## src/rtl/xbar_arb2.sv

```systemverilog
// Two-master TileLink-UL arbiter: round-robin on Channel A, one transaction in flight,
// Channel D routed back to the owning master only.
module xbar_arb2 #(
  parameter int unsigned ADDR_WIDTH   = 32,
  parameter int unsigned DATA_WIDTH   = 32,
  parameter int unsigned MASK_WIDTH   = DATA_WIDTH / 8,
  parameter int unsigned SIZE_WIDTH   = 3,
  parameter int unsigned OPCODE_WIDTH = 3,
  parameter int unsigned PARAM_WIDTH  = 3
) (
  input  logic                    clk,
  input  logic                    reset,
  // master 0
  input  logic                    m0_a_valid,
  output logic                    m0_a_ready,
  input  logic [OPCODE_WIDTH-1:0] m0_a_opcode,
  input  logic [PARAM_WIDTH-1:0]  m0_a_param,
  input  logic [SIZE_WIDTH-1:0]   m0_a_size,
  input  logic [ADDR_WIDTH-1:0]   m0_a_address,
  input  logic [MASK_WIDTH-1:0]   m0_a_mask,
  input  logic [DATA_WIDTH-1:0]   m0_a_data,
  output logic                    m0_d_valid,
  input  logic                    m0_d_ready,
  output logic [OPCODE_WIDTH-1:0] m0_d_opcode,
  output logic [PARAM_WIDTH-1:0]  m0_d_param,
  output logic [SIZE_WIDTH-1:0]   m0_d_size,
  output logic                    m0_d_source,
  output logic                    m0_d_sink,
  output logic                    m0_d_error,
  output logic [DATA_WIDTH-1:0]   m0_d_data,
  // master 1
  input  logic                    m1_a_valid,
  output logic                    m1_a_ready,
  input  logic [OPCODE_WIDTH-1:0] m1_a_opcode,
  input  logic [PARAM_WIDTH-1:0]  m1_a_param,
  input  logic [SIZE_WIDTH-1:0]   m1_a_size,
  input  logic [ADDR_WIDTH-1:0]   m1_a_address,
  input  logic [MASK_WIDTH-1:0]   m1_a_mask,
  input  logic [DATA_WIDTH-1:0]   m1_a_data,
  output logic                    m1_d_valid,
  input  logic                    m1_d_ready,
  output logic [OPCODE_WIDTH-1:0] m1_d_opcode,
  output logic [PARAM_WIDTH-1:0]  m1_d_param,
  output logic [SIZE_WIDTH-1:0]   m1_d_size,
  output logic                    m1_d_source,
  output logic                    m1_d_sink,
  output logic                    m1_d_error,
  output logic [DATA_WIDTH-1:0]   m1_d_data,
  // downstream slave port
  output logic                    s_a_valid,
  input  logic                    s_a_ready,
  output logic [OPCODE_WIDTH-1:0] s_a_opcode,
  output logic [PARAM_WIDTH-1:0]  s_a_param,
  output logic [SIZE_WIDTH-1:0]   s_a_size,
  output logic [ADDR_WIDTH-1:0]   s_a_address,
  output logic [MASK_WIDTH-1:0]   s_a_mask,
  output logic [DATA_WIDTH-1:0]   s_a_data,
  output logic                    s_a_source,
  input  logic                    s_d_valid,
  output logic                    s_d_ready,
  input  logic [OPCODE_WIDTH-1:0] s_d_opcode,
  input  logic [PARAM_WIDTH-1:0]  s_d_param,
  input  logic [SIZE_WIDTH-1:0]   s_d_size,
  input  logic                    s_d_source,
  input  logic                    s_d_sink,
  input  logic [DATA_WIDTH-1:0]   s_d_data,
  input  logic                    s_d_error
);

  typedef enum logic [1:0] {StIdle, StIssue, StWaitD} state_e;

  state_e state_q, state_d;
  logic   owner_q, prio_q, prio_d;
  logic   s_a_valid_q;
  logic   grant0, grant1, in_idle, in_wait, sel0, sel1, d_err;

  // Gating with reset keeps a_ready low while reset is held, not just after the next edge.
  assign in_idle = (state_q == StIdle) && reset;
  assign in_wait = (state_q == StWaitD);
  assign grant0  = in_idle && m0_a_valid && (!m1_a_valid || !prio_q);
  assign grant1  = in_idle && m1_a_valid && !grant0;

  assign m0_a_ready = grant0;
  assign m1_a_ready = grant1;

  always_comb begin
    state_d = state_q;
    prio_d  = prio_q;
    unique case (state_q)
      StIdle:  if (grant0 || grant1) state_d = StIssue;
      StIssue: if (s_a_ready) state_d = StWaitD;
      StWaitD: begin
        if (s_d_valid && s_d_ready) begin
          prio_d  = ~owner_q;
          state_d = StIdle;
        end
      end
      default: state_d = StIdle;
    endcase
  end

  always_ff @(posedge clk or negedge reset) begin
    if (!reset) begin
      state_q     <= StIdle;
      prio_q      <= 1'b0;
      owner_q     <= 1'b0;
      s_a_valid_q <= 1'b0;
      s_a_opcode  <= '0;
      s_a_param   <= '0;
      s_a_size    <= '0;
      s_a_address <= '0;
      s_a_mask    <= '0;
      s_a_data    <= '0;
    end else begin
      state_q <= state_d;
      prio_q  <= prio_d;
      if (grant0 || grant1) begin
        owner_q     <= grant1;
        s_a_valid_q <= 1'b1;
        s_a_opcode  <= grant1 ? m1_a_opcode  : m0_a_opcode;
        s_a_param   <= grant1 ? m1_a_param   : m0_a_param;
        s_a_size    <= grant1 ? m1_a_size    : m0_a_size;
        s_a_address <= grant1 ? m1_a_address : m0_a_address;
        s_a_mask    <= grant1 ? m1_a_mask    : m0_a_mask;
        s_a_data    <= grant1 ? m1_a_data    : m0_a_data;
      end else if (state_q == StIssue && s_a_ready) begin
        s_a_valid_q <= 1'b0;
      end
    end
  end

  assign s_a_valid  = s_a_valid_q;
  assign s_a_source = owner_q;

  // A response tagged with the wrong source is still delivered, but flagged as an error.
  assign d_err     = s_d_error | (s_d_source != owner_q);
  assign sel0      = in_wait && !owner_q;
  assign sel1      = in_wait && owner_q;
  assign s_d_ready = in_wait && (owner_q ? m1_d_ready : m0_d_ready);

  assign m0_d_valid  = sel0 & s_d_valid;
  assign m0_d_opcode = sel0 ? s_d_opcode : '0;
  assign m0_d_param  = sel0 ? s_d_param  : '0;
  assign m0_d_size   = sel0 ? s_d_size   : '0;
  assign m0_d_source = sel0 & s_d_source;
  assign m0_d_sink   = sel0 & s_d_sink;
  assign m0_d_error  = sel0 & d_err;
  assign m0_d_data   = sel0 ? s_d_data   : '0;

  assign m1_d_valid  = sel1 & s_d_valid;
  assign m1_d_opcode = sel1 ? s_d_opcode : '0;
  assign m1_d_param  = sel1 ? s_d_param  : '0;
  assign m1_d_size   = sel1 ? s_d_size   : '0;
  assign m1_d_source = sel1 & s_d_source;
  assign m1_d_sink   = sel1 & s_d_sink;
  assign m1_d_error  = sel1 & d_err;
  assign m1_d_data   = sel1 ? s_d_data   : '0;

endmodule

```

## config.mk

```make
export PLATFORM = asap7
export DESIGN_NAME = xbar_arb2
export DESIGN_NICKNAME = d
export VERILOG_FILES = /design/src/rtl/xbar_arb2.sv
export SDC_FILE = /design/constraint.sdc
export NUM_CORES = 1
export LEC_CHECK = 0
export BUFFER_PORTS_ARGS = -buffer_cell BUFx2_ASAP7_75t_R
export CAP_MARGIN = 10
export CORE_MARGIN = 1.5
export CORE_UTILIZATION = 47
export CORNER = BC
export DETAILED_ROUTE_END_ITERATION = 6
export HOLD_SLACK_MARGIN = 8.0
export PLACE_DENSITY_LB_ADDON = 0.1
export SLEW_MARGIN = 0
export SYNTH_ARGS = -nofsm -noshare
export SYNTH_HDL_FRONTEND = slang
export SYNTH_SLANG_ARGS = --single-unit
```

## constraint.sdc

```tcl
# times in ps, capacitances in fF
create_clock -name clk -period 333 [get_ports clk]
set_input_delay 16.65 -clock clk [delete_from_list [all_inputs] [get_ports clk]]
set_output_delay 16.65 -clock clk [all_outputs]
set_load 1 [all_outputs]
```

== After elaboration in Yosys (flattened, before gate mapping) ==
Index checks and enable logic that the tools add are counted.
Storage, ports and cells
  memories: 0
  input port bits: 206
  word-level logic and storage cells: 67
  memory bits (writable): 0
  bits in registers: 82
  output and inout bits: 172
  latch bits: 0
  bits in read-only memories: 0
Cells by class
  muxes and demuxes: 21
  shifts and indexed selects: 0
  bitwise gates (word level): 10
  divide/modulo/power cells: 0
  magnitude comparators: 0
  reduce and logical (&&, ||, !) cells: 20
  $mul: 0
  eq/ne operators: 6
  add/subtract/negate cells: 0
Operators with widths (count)
  2-to-1 mux 32 bit: 4
  2-to-1 mux 3 bit: 9
  logical AND 1 bit: 10
  AND 1 bit: 8
  2-to-1 mux 2 bit: 3
  case mux 2 bit (3 select lines): 1
  logical NOT 1 bit: 4
  2-to-1 mux 4 bit: 1
  != test 2 x 1 -> 1 bit (second input constant): 2
  2-to-1 mux 1 bit: 3
  AND reduction 3 bit: 1
  equality test 2 x 1 -> 1 bit (second input constant): 1
  equality test 2 bit (second input constant): 1
  logical NOT 2 bit: 1
  logical OR 1 bit: 2
  != test 2 bit (second input constant): 1
  AND reduction 2 bit: 1
  nonzero test 2 bit: 1
  != test 1 bit: 1
  NOT 1 bit: 1
  OR 1 bit: 1

== Longest topological paths before layout ==
Gate-level depths: netlist of the first run.
  depth in word-level cells: 9
  depth in mapped cells: 6

== Worst setup path after synthesis of the first run ==
Ideal clock, no wire load.
  path type: register -> register
  from: reg state_q[0]
  to: reg s_a_address[12]
  arrival time: 165.8 ps
  path buffers: 3
  required time: 327.1 ps
  stages on the path, launching flop included: 7
  setup time: 5.9 ps
  clock period less this slack: 171.8 ps
  setup slack: 161.2 ps
  cells stage by stage: DFFASRHQNx1 -> BUFx6f -> AND3x4 -> OA211x2 -> BUFx6f -> BUFx6f -> AO222x2
On the way
  longest elaborated chain between the ends: 7
Ends and longest elaborated chain
  start, declared: line 72  | state_e state_q, state_d;
  start signal, assigned: line 104  | state_q <= StIdle;
  start signal, assigned: line 115  | state_q <= state_d;
  logical NOT 2 bit *: line 78  | assign in_idle = (state_q == StIdle) && reset;
  logical AND 1 bit *: line 78
  logical AND 1 bit (2 in series): line 80  | assign grant0 = in_idle && m0_a_valid && (!m1_a_valid || !prio_q);
  logical NOT 1 bit: line 81  | assign grant1 = in_idle && m1_a_valid && !grant0;
  logical AND 1 bit: line 81
  2-to-1 mux 32 bit or logical OR 1 bit (tied branches): line 123, 117
  end signal, assigned: line 123  | s_a_address <= grant1 ? m1_a_address : m0_a_address;
  end, declared: line 55  | output logic [ADDR_WIDTH-1:0] s_a_address,
Mark *: on every way between the ends. The rest lies on a longest branch, timed or not.
A chain may end at the register's enable or synchronous reset.

== Worst setup path in the final report of the first run ==
  from: reg state_q[0]
  to: out m1_a_ready
On the way
  longest elaborated chain between the ends: 6
Ends and longest elaborated chain
  logical NOT 2 bit *: line 78
  logical AND 1 bit *: line 78
  logical AND 1 bit (2 in series): line 80
  logical NOT 1 bit: line 81
  logical AND 1 bit *: line 81
  end, declared: line 33  | output logic m1_a_ready,
Marks and branches as above.

==> run metrics, run 1 <==
run status finished clean; Top Ports 378; Max Freq ~3.5 GHz; Worst Hold Class primary input to flip-flop; Critical Path RT 316 ps; clock sink count 82; Tmin final ~280 ps; gr usage total approximately 15%; post_cts resized 0; Synth Instances 547; total gr overflow 0; antenna-violating nets left 0; setup bufs post-CTS 0; Power Density approximately 18000 mW/mm²; Net Sw Frac 35.94%; Slew HR 14.90%; 1st-pass router iterations 4; Placer Congestion approximately 0.62; most common cell after layout, fill and taps aside BUFx2; Rows between 40 and 50; die width 15.18 µm; die footprint 230.6 µm²; Avg Cell Area, Syn around 0.13 µm²; Reg power frac between 30% and 40%; Synth Register Bits between 80 and 90; Detail Placement HPWL between 1500 and 2000 µm; Worst-Skew Late Latency approximately 50 ps; largest net degree at the start of global routing between 90 and 100; crit end category output pin; setup violators final 0; internal power 1.505 mW; DRC viols 0; actual slew at the worst max-slew pin roughly 270 ps; RSZ-0062 raised after global routing false; final hold slack 11.11 ps; Hold Violations, Final 0; area growth from synthesis to layout 83.45%; CP Data Arrival Time approximately 270 ps; layout cell share with drive strength beyond 1 65.36%; Via density ~6.6; CTS clk-pin slew, worst paths 21 ps; root buf cell BUFx4; via count ~9300; Fillers approximately 520; maximum clock path buffer count 2; Core ar. about 140 µm²; Nets roughly 1500; clock skew a little under 4 ps; CTS buffer count 9; Crit Path Class flip-flop to output pin; initial core utilization 48.34%; Static Leak approximately 66 nW; Cell Area, Synth between 60 and 70 µm²; Startpoint Class flip-flop; Slowest cell on crit path OA211x2; fin. max-slew vios 0; most frequent cells in the layout 724 x BUFx2, 134 x INVx1, 90 x AND2x2; setup TNS 0 ps; IO Port Bufs ~380; Critical Path, Cell by Cell AND3x4 > OA211x2 > BUFx2; antenna fix cells 0; Gate power share approximately 59%; Max VDD drop between 5 and 6 mV; largest stage delay on the critical path approximately 70 ps; max cap viols 0; DR iter-0 viols between 300 and 400; CTS tree built; routed wire length per instance roughly 2.4 µm; Total Wirelength ~3400 µm; worst-path maximum fanout between 50 and 60; number of global-route vias before repair around 7600; first-pass GRT wire length between 4000 and 5000 µm; yosys warns 1; die height ~15 µm; sequential share of the synthesized area 44.55%; Psw between 800 and 900 µW; Netlist cell types 20; crit share post-route ~86%; htree depth 3; clock power share 10.9%
==> power by group through the flow <==
stage               registers [mW]  clock network, mW  logic [mW]
global route                 0.714              0.266        1.42
finish                       0.708              0.256        1.39
CTS                          0.697              0.248        1.26
floorplan                    0.697                  0       0.649
global placement             0.705                  0        1.03
detailed placement           0.708                  0        1.04
==> what timing repair did <==
item	4_1_cts	5_1_grt
hold endpoints to repair	103	78
hold buffers	216	130
setup endpoints to repair	0	0
==> registers in the layout (all words and copies together), names as in the netlist <==
signal / count
s_a_opcode: 3
state_q: 2
s_a_source: 1
s_a_valid: 1
prio_q: 1
s_a_size: 3
s_a_address: 32
s_a_data: 32
s_a_mask: 4
s_a_param: 3
==> per-stage QoR <==
stage | cells | cell area, µm² | power (mW) | util [%] | worst slack (ps)
after floorplan | 628 | 73.32 | 1.346 | - | 161.2
after global placement | 1057 | 100.6 | 1.738 | 69.71 | 96.60
after detailed placement | 1057 | 100.6 | 1.744 | 69.71 | 96.68
after CTS | 1289 | 118.5 | 2.206 | 82.12 | 50.17
after global routing | 1419 | 128.0 | 2.401 | 88.69 | 39.96
final | 1419 | 128.0 | 2.350 | 88.69 | 48.19
==> routing by layer <==
| layer | GRT usage, % | wire length (µm) |
|---|---|---|
| M2 | 28.10 | 899 |
| M4 | 8.588 | 594 |
| M6 | 0 | 0 |
| M7 | 0 | 0 |
| M5 | 7.262 | 257 |
| M3 | 28.58 | 1674 |
==> final cells by class <==
cell class | count | area, µm² | area share [%]
flip-flops and latches | 82 | 31.08 | 24.28
inverters | 134 | 5.861 | 4.579
clock inverters | 5 | 0.9477 | 0.7403
clock buffers | 11 | 1.225 | 0.9567
multi-input cells | 286 | 29.28 | 22.87
well taps | 88 | 2.566 | 2.005
tie cells | 82 | 3.587 | 2.802
repair buffers | 731 | 53.46 | 41.77
==> final timing paths <==
path | slack (ps) | start | cells past startpoint | endpoint
max reg2reg | 73 | prio_q | 6 | s_a_address[20]
min in group asynchronous | 15 | reset | 4 | s_a_address[12]
min reg2reg | 40 | s_a_valid | 1 | s_a_valid
max in group asynchronous | 259 | reset | 4 | s_a_address[3]
max | 48 | state_q[0] | 3 | m1_a_ready
min | 11 | m1_a_address[24] | 4 | s_a_address[24]
==> cells by family (layout without fill, tap and decap cells) <==
group / after synthesis / count (layout) / share of synthesized area [%]
buffers and inverters: 178 / 881 / 13.44
DFF: 82 / 82 / 44.55
AOI/OAI and AO/OA: 136 / 136 / 22.90
other: 1 / 82 / 0.06268
and+or+nand+nor: 150 / 150 / 19.06
==> Yosys cell counts <==
cell | number | area (µm²)
OR2x2 | 1 | 0.08748
AO21x1 | 51 | 4.461
OR3x1 | 1 | 0.08748
AND3x4 | 1 | 0.2041
BUFx3 | 6 | 0.5249
TIEHIx1 | 1 | 0.04374
AO32x1 | 49 | 5.715
DFFASRHQNx1 | 82 | 31.08
OA211x2 | 1 | 0.1166
AND4x1 | 4 | 0.4082
AND3x1 | 3 | 0.2624
AO222x2 | 28 | 4.899
OAI21x1 | 3 | 0.3499
BUFx6f | 3 | 0.4374
NAND2x1 | 50 | 4.374
INVx1 | 134 | 5.861
AOI21x1 | 2 | 0.2333
OA21x2 | 2 | 0.2041
BUFx2 | 35 | 2.552
AND2x2 | 90 | 7.873
==> worst max-delay path: cells and delay by family (launching register included) <==
kind,cells,cell delay [ps]
flops,1,63
compound gates,1,70
buf+inv,1,29
simple gates,1,48
No activity file was read; power rests on OpenSTA's default activity.
==> run 2, diff against run 1 <==
--- a/config.mk
+++ b/config.mk
@@ -8,7 +8,7 @@
 export BUFFER_PORTS_ARGS = -buffer_cell BUFx2_ASAP7_75t_R
 export CAP_MARGIN = 10
 export CORE_MARGIN = 1.5
-export CORE_UTILIZATION = 47
+export CORE_UTILIZATION = 44
 export CORNER = BC
 export DETAILED_ROUTE_END_ITERATION = 6
 export HOLD_SLACK_MARGIN = 8.0
==> constraint.sdc (replaced) <==
# times in ps, capacitances in fF
create_clock -name clk -period 280 [get_ports clk]
set_input_delay 14 -clock clk [delete_from_list [all_inputs] [get_ports clk]]
set_output_delay 14 -clock clk [all_outputs]
set_load 1 [all_outputs]
==> run metrics, run 2 (synthesized netlist as in run 1, its figures left out) <==
CTS tree built; worst hold path depth 5; maximum clock path buffer count 2; DRC viols 0; Crit Path Class flip-flop to output pin; worst hold endpoint prio_q; Detail Placement HPWL approximately 2000 µm; Via density 6.445; Worst R2R Path Depth 4; Critical Path, Cell by Cell AND3x4 > OA211x2 > BUFx2; Placer Congestion around 0.60; min-delay src m0_d_ready; reg-to-reg slack, setup between 40 and 50 ps; worst r2r src state_q[0]; area growth from synthesis to layout 84.41%; die footprint between 200 and 250 µm²; CTS clk-pin slew, worst paths 22 ps; Top Ports 378; run status finished clean; htree depth 3; Worst Hold Class primary input to flip-flop; setup violators final 0; gr usage total 13.12%; antenna-violating nets left 0; Worst-Skew Late Latency 50 ps; largest net degree at the start of global routing between 80 and 90; 1st-pass router iterations 4; setup TNS 0 ps; Startpoint Class flip-flop; routed wire length per instance between 2 and 2.5 µm; clock sink count 82; actual slew at the worst max-slew pin between 100 and 150 ps; Power Density 21340 mW/mm²; layout cell share with drive strength beyond 1 around two thirds; Tmin final around 260 ps; Slew HR approximately 56%; most frequent cells in the layout 725 x BUFx2, 134 x INVx1, 90 x AND2x2; clock skew 4.829 ps; Fillers around 630; biggest regs s_a_address (32), s_a_data (32), s_a_mask (4); DR iter-0 viols 281; area of the multi-input gates between 20 and 30 µm²; first-pass GRT wire length slightly above 4000 µm; crit end category output pin; initial core utilization around 45%; final hold slack a little over 10 ps; CTS buffer count 9; Static Leak ~66 nW; via count 9190; Max VDD drop 5.729 mV; root buf cell BUFx4; Core ar. approximately 160 µm²; antenna fix cells 0; FF/Latch Area 31.08 µm²; most common cell after layout, fill and taps aside BUFx2; max cap viols 0; Nets between 1500 and 2000; Critical Path RT about 270 ps; crit share post-route 94.43%; Max Freq 3.782 GHz; IO Port Bufs 377; r2r endpoint s_a_data[12]; die width approximately 16 µm; CP Data Arrival Time approximately 250 ps; die height around 16 µm; Slowest cell on crit path DFFASRHQNx1; Rows between 40 and 50; Total Wirelength roughly 3200 µm; number of global-route vias before repair roughly 7500; fin. max-slew vios 0; largest stage delay on the critical path between 60 and 70 ps; RSZ-0062 raised after global routing false; Hold Violations, Final 0; worst-path maximum fanout 29; total gr overflow 0
run 2: critical path, delay by kind of cell, from the launching register on:
kind	cells	cell delay [ps]
AOI/OAI and AO/OA	1	59
buffers and inverters	1	29
DFF	1	63
and+or+nand+nor	1	39
run 2: per-stage QoR:
step                      util (%)  area [µm²]  worst slack [ps]  total power, mW  cells
final                        82.70       128.7             15.60            2.746   1426
after global placement       64.91       101.0             72.75            2.070   1062
after detailed placement     64.91       101.0             72.06            2.075   1062
after CTS                    76.61       119.2             21.55            2.626   1296
after floorplan                  -       73.32             108.2            1.601    628
after global routing         82.70       128.7             10.86            2.825   1426
run 2: where the power goes:
part	leakage [nW]	switching (mW)	total, mW	internal, mW
Sequential	9.44	0.0847	0.836	0.751
Combinational	55.5	0.710	1.61	0.905
Clock	1.35	0.194	0.296	0.102
Total	66.3	0.989	2.75	1.76
run 2: per-layer routing:
metal  vias to the layer above  GRT usage [%]  wire (µm)
M7                           -              0          0
M6                           0              0          0
M5                           0          6.359        245
M4                         252          7.119        523
M3                        1079          24.67       1556
M2                        4580          26.76        903
M1                        3279              -          -
run 2: cell type report:
type,instances,share of cell area [%]
clock buffers,9,0.7138
repair buffers,734,41.86
inverters,134,4.555
multi-input cells,286,22.75
well taps,92,2.085
clock inverters,7,1.088
flip-flops and latches,82,24.16
tie cells,82,2.787
run 2: worst max-delay path by stage:
stage | slack, ps | startpoint | end | cells after the start
after CTS | 22 | state_q[0] | m1_a_ready | 3
after global routing | 11 | state_q[1] | m0_d_size[0] | 5
after floorplan | 108 | state_q[0] | s_a_address[12] | 6
final | 16 | state_q[0] | m1_a_ready | 3
after global placement | 73 | state_q[0] | s_a_data[22] | 3
after detailed placement | 72 | state_q[0] | s_a_address[28] | 3
run 2: timing repair:
action / in CTS / in global routing
resized for setup: 0 / 0
endpoints found under the hold margin: 164 / 160
hold buffers: 218 / 130
setup buffers: 0 / 0
==> run 3, diff against run 2 <==
--- a/config.mk
+++ b/config.mk
@@ -5,11 +5,13 @@
 export SDC_FILE = /design/constraint.sdc
 export NUM_CORES = 1
 export LEC_CHECK = 0
+export ABC_AREA = 1
 export BUFFER_PORTS_ARGS = -buffer_cell BUFx2_ASAP7_75t_R
 export CAP_MARGIN = 10
 export CORE_MARGIN = 1.5
-export CORE_UTILIZATION = 44
+export CORE_UTILIZATION = 48
 export CORNER = BC
+export CTS_CLUSTER_SIZE = 10
 export DETAILED_ROUTE_END_ITERATION = 6
 export HOLD_SLACK_MARGIN = 8.0
 export PLACE_DENSITY_LB_ADDON = 0.1
==> run metrics, run 3 <==
run status finished clean; max cap viols 0; 1st-pass router iterations 4; Tmin final approximately 270 ps; worst-path maximum fanout 21; post-synth top area cell DFFASRHQNx1; sequential share of the synthesized area around a third; CTS clk-pin slew, worst paths around 21 ps; yosys warns 1; Net Sw Frac 41.95%; RSZ-0062 raised after global routing false; top cell type's share of synthesized area around 34%; Top Ports ~380; die height 16.80 µm; Rows 50; initial core utilization 49.15%; Synth Instances 780; Hold Violations, Final 0; CTS buffer count 9; Worst Hold Class primary input to flip-flop; CP most frequent cell NOR2x1; gr usage total between 10 and 15%; M4 WL 538 µm; Slew HR 39.91%; Critical Path, Cell by Cell INVx1 > NOR2x1 > NAND2x2 > BUFx6f > NOR2x1 > BUFx2; clock skew 2.410 ps; crit end category output pin; routed wire length per instance approximately 2.1 µm; first-pass GRT wire length 4616 µm; biggest regs s_a_address (32), s_a_data (32), s_a_mask (4); DR iter-0 viols ~130; Reg power frac 26.3%; Placer Congestion about 0.6; dominant synthesized flop cell DFFASRHQNx1; crit share post-route roughly 96%; DRC viols 0; setup violators final 0; synth cell count leaders 179 x INVx1, 159 x NAND2x1, 140 x NOR2x1; Static Leak 86.72 nW; Avg Cell Area, Syn between 0.1 and 0.15 µm²; largest net degree at the start of global routing 83; clock sink count 82; root buf cell BUFx4; most frequent cells in the layout 812 x BUFx2, 179 x INVx1, 158 x NAND2x1; actual slew at the worst max-slew pin about 190 ps; routed length on M2 between 1000 and 1500 µm; die width 16.80 µm; Netlist cell types 16; area of the multi-input gates between 40 and 50 µm²; Gate power share a little under two thirds; IO Port Bufs 377; Worst-Skew Late Latency roughly 48 ps; Fillers ~770; Psw 1.363 mW; die footprint about 280 µm²; Critical Path RT about 270 ps; Max Freq around 3.7 GHz; Detail Placement HPWL 2169 µm; Core ar. 185.9 µm²; ys async rst share 100.0%; top-count cell post-synth INVx1; Total Wirelength between 3000 and 4000 µm; layout cell share with drive strength beyond 1 between 50% and 60%; CTS tree built; CP Data Arrival Time between 200 and 300 ps; most common cell after layout, fill and taps aside BUFx2; Slowest cell on crit path DFFASRHQNx1; Crit Path Class flip-flop to output pin; area growth from synthesis to layout 72.86%; setup TNS 0 ps; Power Density between 20000 and 25000 mW/mm²; Via density 5.989; antenna fix cells 0; via count 10540; Startpoint Class flip-flop; Max VDD drop approximately 8 mV; maximum clock path buffer count 2; largest stage delay on the critical path ~52 ps; DR WL M3 1794 µm; Cell Area, Synth 91.37 µm²; clock power share 10.0%; Nets 1861; internal power ~1.9 mW; FF/Latch Area 31.08 µm²; total gr overflow 0; htree depth 3; final hold slack a little under 10 ps; top cells by area, synth DFFASRHQNx1 34%, NAND2x1 15%, OAI21x1 14%; Synth Register Bits 82; fin. max-slew vios 0; number of global-route vias before repair between 8000 and 9000; antenna-violating nets left 0
[run 3: cell families (layout without fill, tap and decap cells)]
kind of cell,after synthesis,in the layout,share of synthesized area (%)
flip-flops,82,82,34.02
other,1,82,0.04787
AO/OA/AOI/OAI,111,111,14.14
buffers and inverters,225,1024,12.48
AND/OR/NAND/NOR,361,361,39.32
[run 3: final timing paths]
| kind | to | start | slack (ps) | cells past startpoint |
|---|---|---|---|---|
| min in group asynchronous | s_a_address[3] | reset | 12 | 4 |
| worst min-delay path | s_a_data[0] | m0_a_data[0] | 10 | 7 |
| worst min register to register | s_a_valid | s_a_valid | 46 | 3 |
| max in group asynchronous | s_a_mask[0] | reset | 227 | 4 |
| worst max register to register | s_a_mask[0] | state_q[1] | 16 | 7 |
| worst max-delay path | m1_d_data[28] | state_q[0] | 12 | 6 |
[run 3: cell type report]
cell class                      count  area share [%]
Clock buffer                       12          0.9877
Clock inverter                      4          0.3600
Inverter                          180           5.003
Multi-Input combinational cell    472           31.08
Sequential cell                    82           19.68
Tap cell                          100           1.846
Tie cell                           82           2.271
Timing Repair Buffer              828           38.77
[run 3: power by group through the flow]
stage                     logic [mW]  registers (mW)  clock network [mW]
final                           2.07           0.856               0.325
after floorplan                 1.09           0.854                   0
after global routing            2.15           0.865               0.338
after global placement          1.62           0.859                   0
after detailed placement        1.62           0.862                   0
after CTS                       1.92           0.848               0.321
[run 3: metal layers]
layer  vias up  track usage (%)  share of wire (%)
M1        3956                -                  -
M2        5320            25.50                 28
M3        1015            24.75                 49
M4         248            6.758                 15
M5           2            6.254                7.4
M6           0                0              0.082
M7           -                0                  0
[run 3: what timing repair did]
item                                    4_1_cts  5_1_grt
hold endpoints to repair                    163      162
setup buffers                                 0        2
hold buffers                                267      168
gates resized for setup                       0        0
endpoints found under the setup margin        0        7
[run 3: critical path: cells and delay by family (launching register included)]
family | cells | cell delay (ps)
and+or+nand+nor | 3 | 82
buffers and inverters | 3 | 61
DFF | 1 | 52
[run 3: metrics by stage]
stage | worst slack [ps] | cell area, µm² | instances | power [mW] | util, %
after floorplan | 96.56 | 94.92 | 861 | 1.949 | -
after global placement | 68.07 | 123.9 | 1307 | 2.477 | 66.67
after detailed placement | 65.53 | 123.9 | 1307 | 2.486 | 66.67
after CTS | 10.53 | 145.5 | 1590 | 3.087 | 78.28
after global routing | 2.869 | 157.9 | 1760 | 3.353 | 84.96
final | 12.37 | 157.9 | 1760 | 3.248 | 84.96
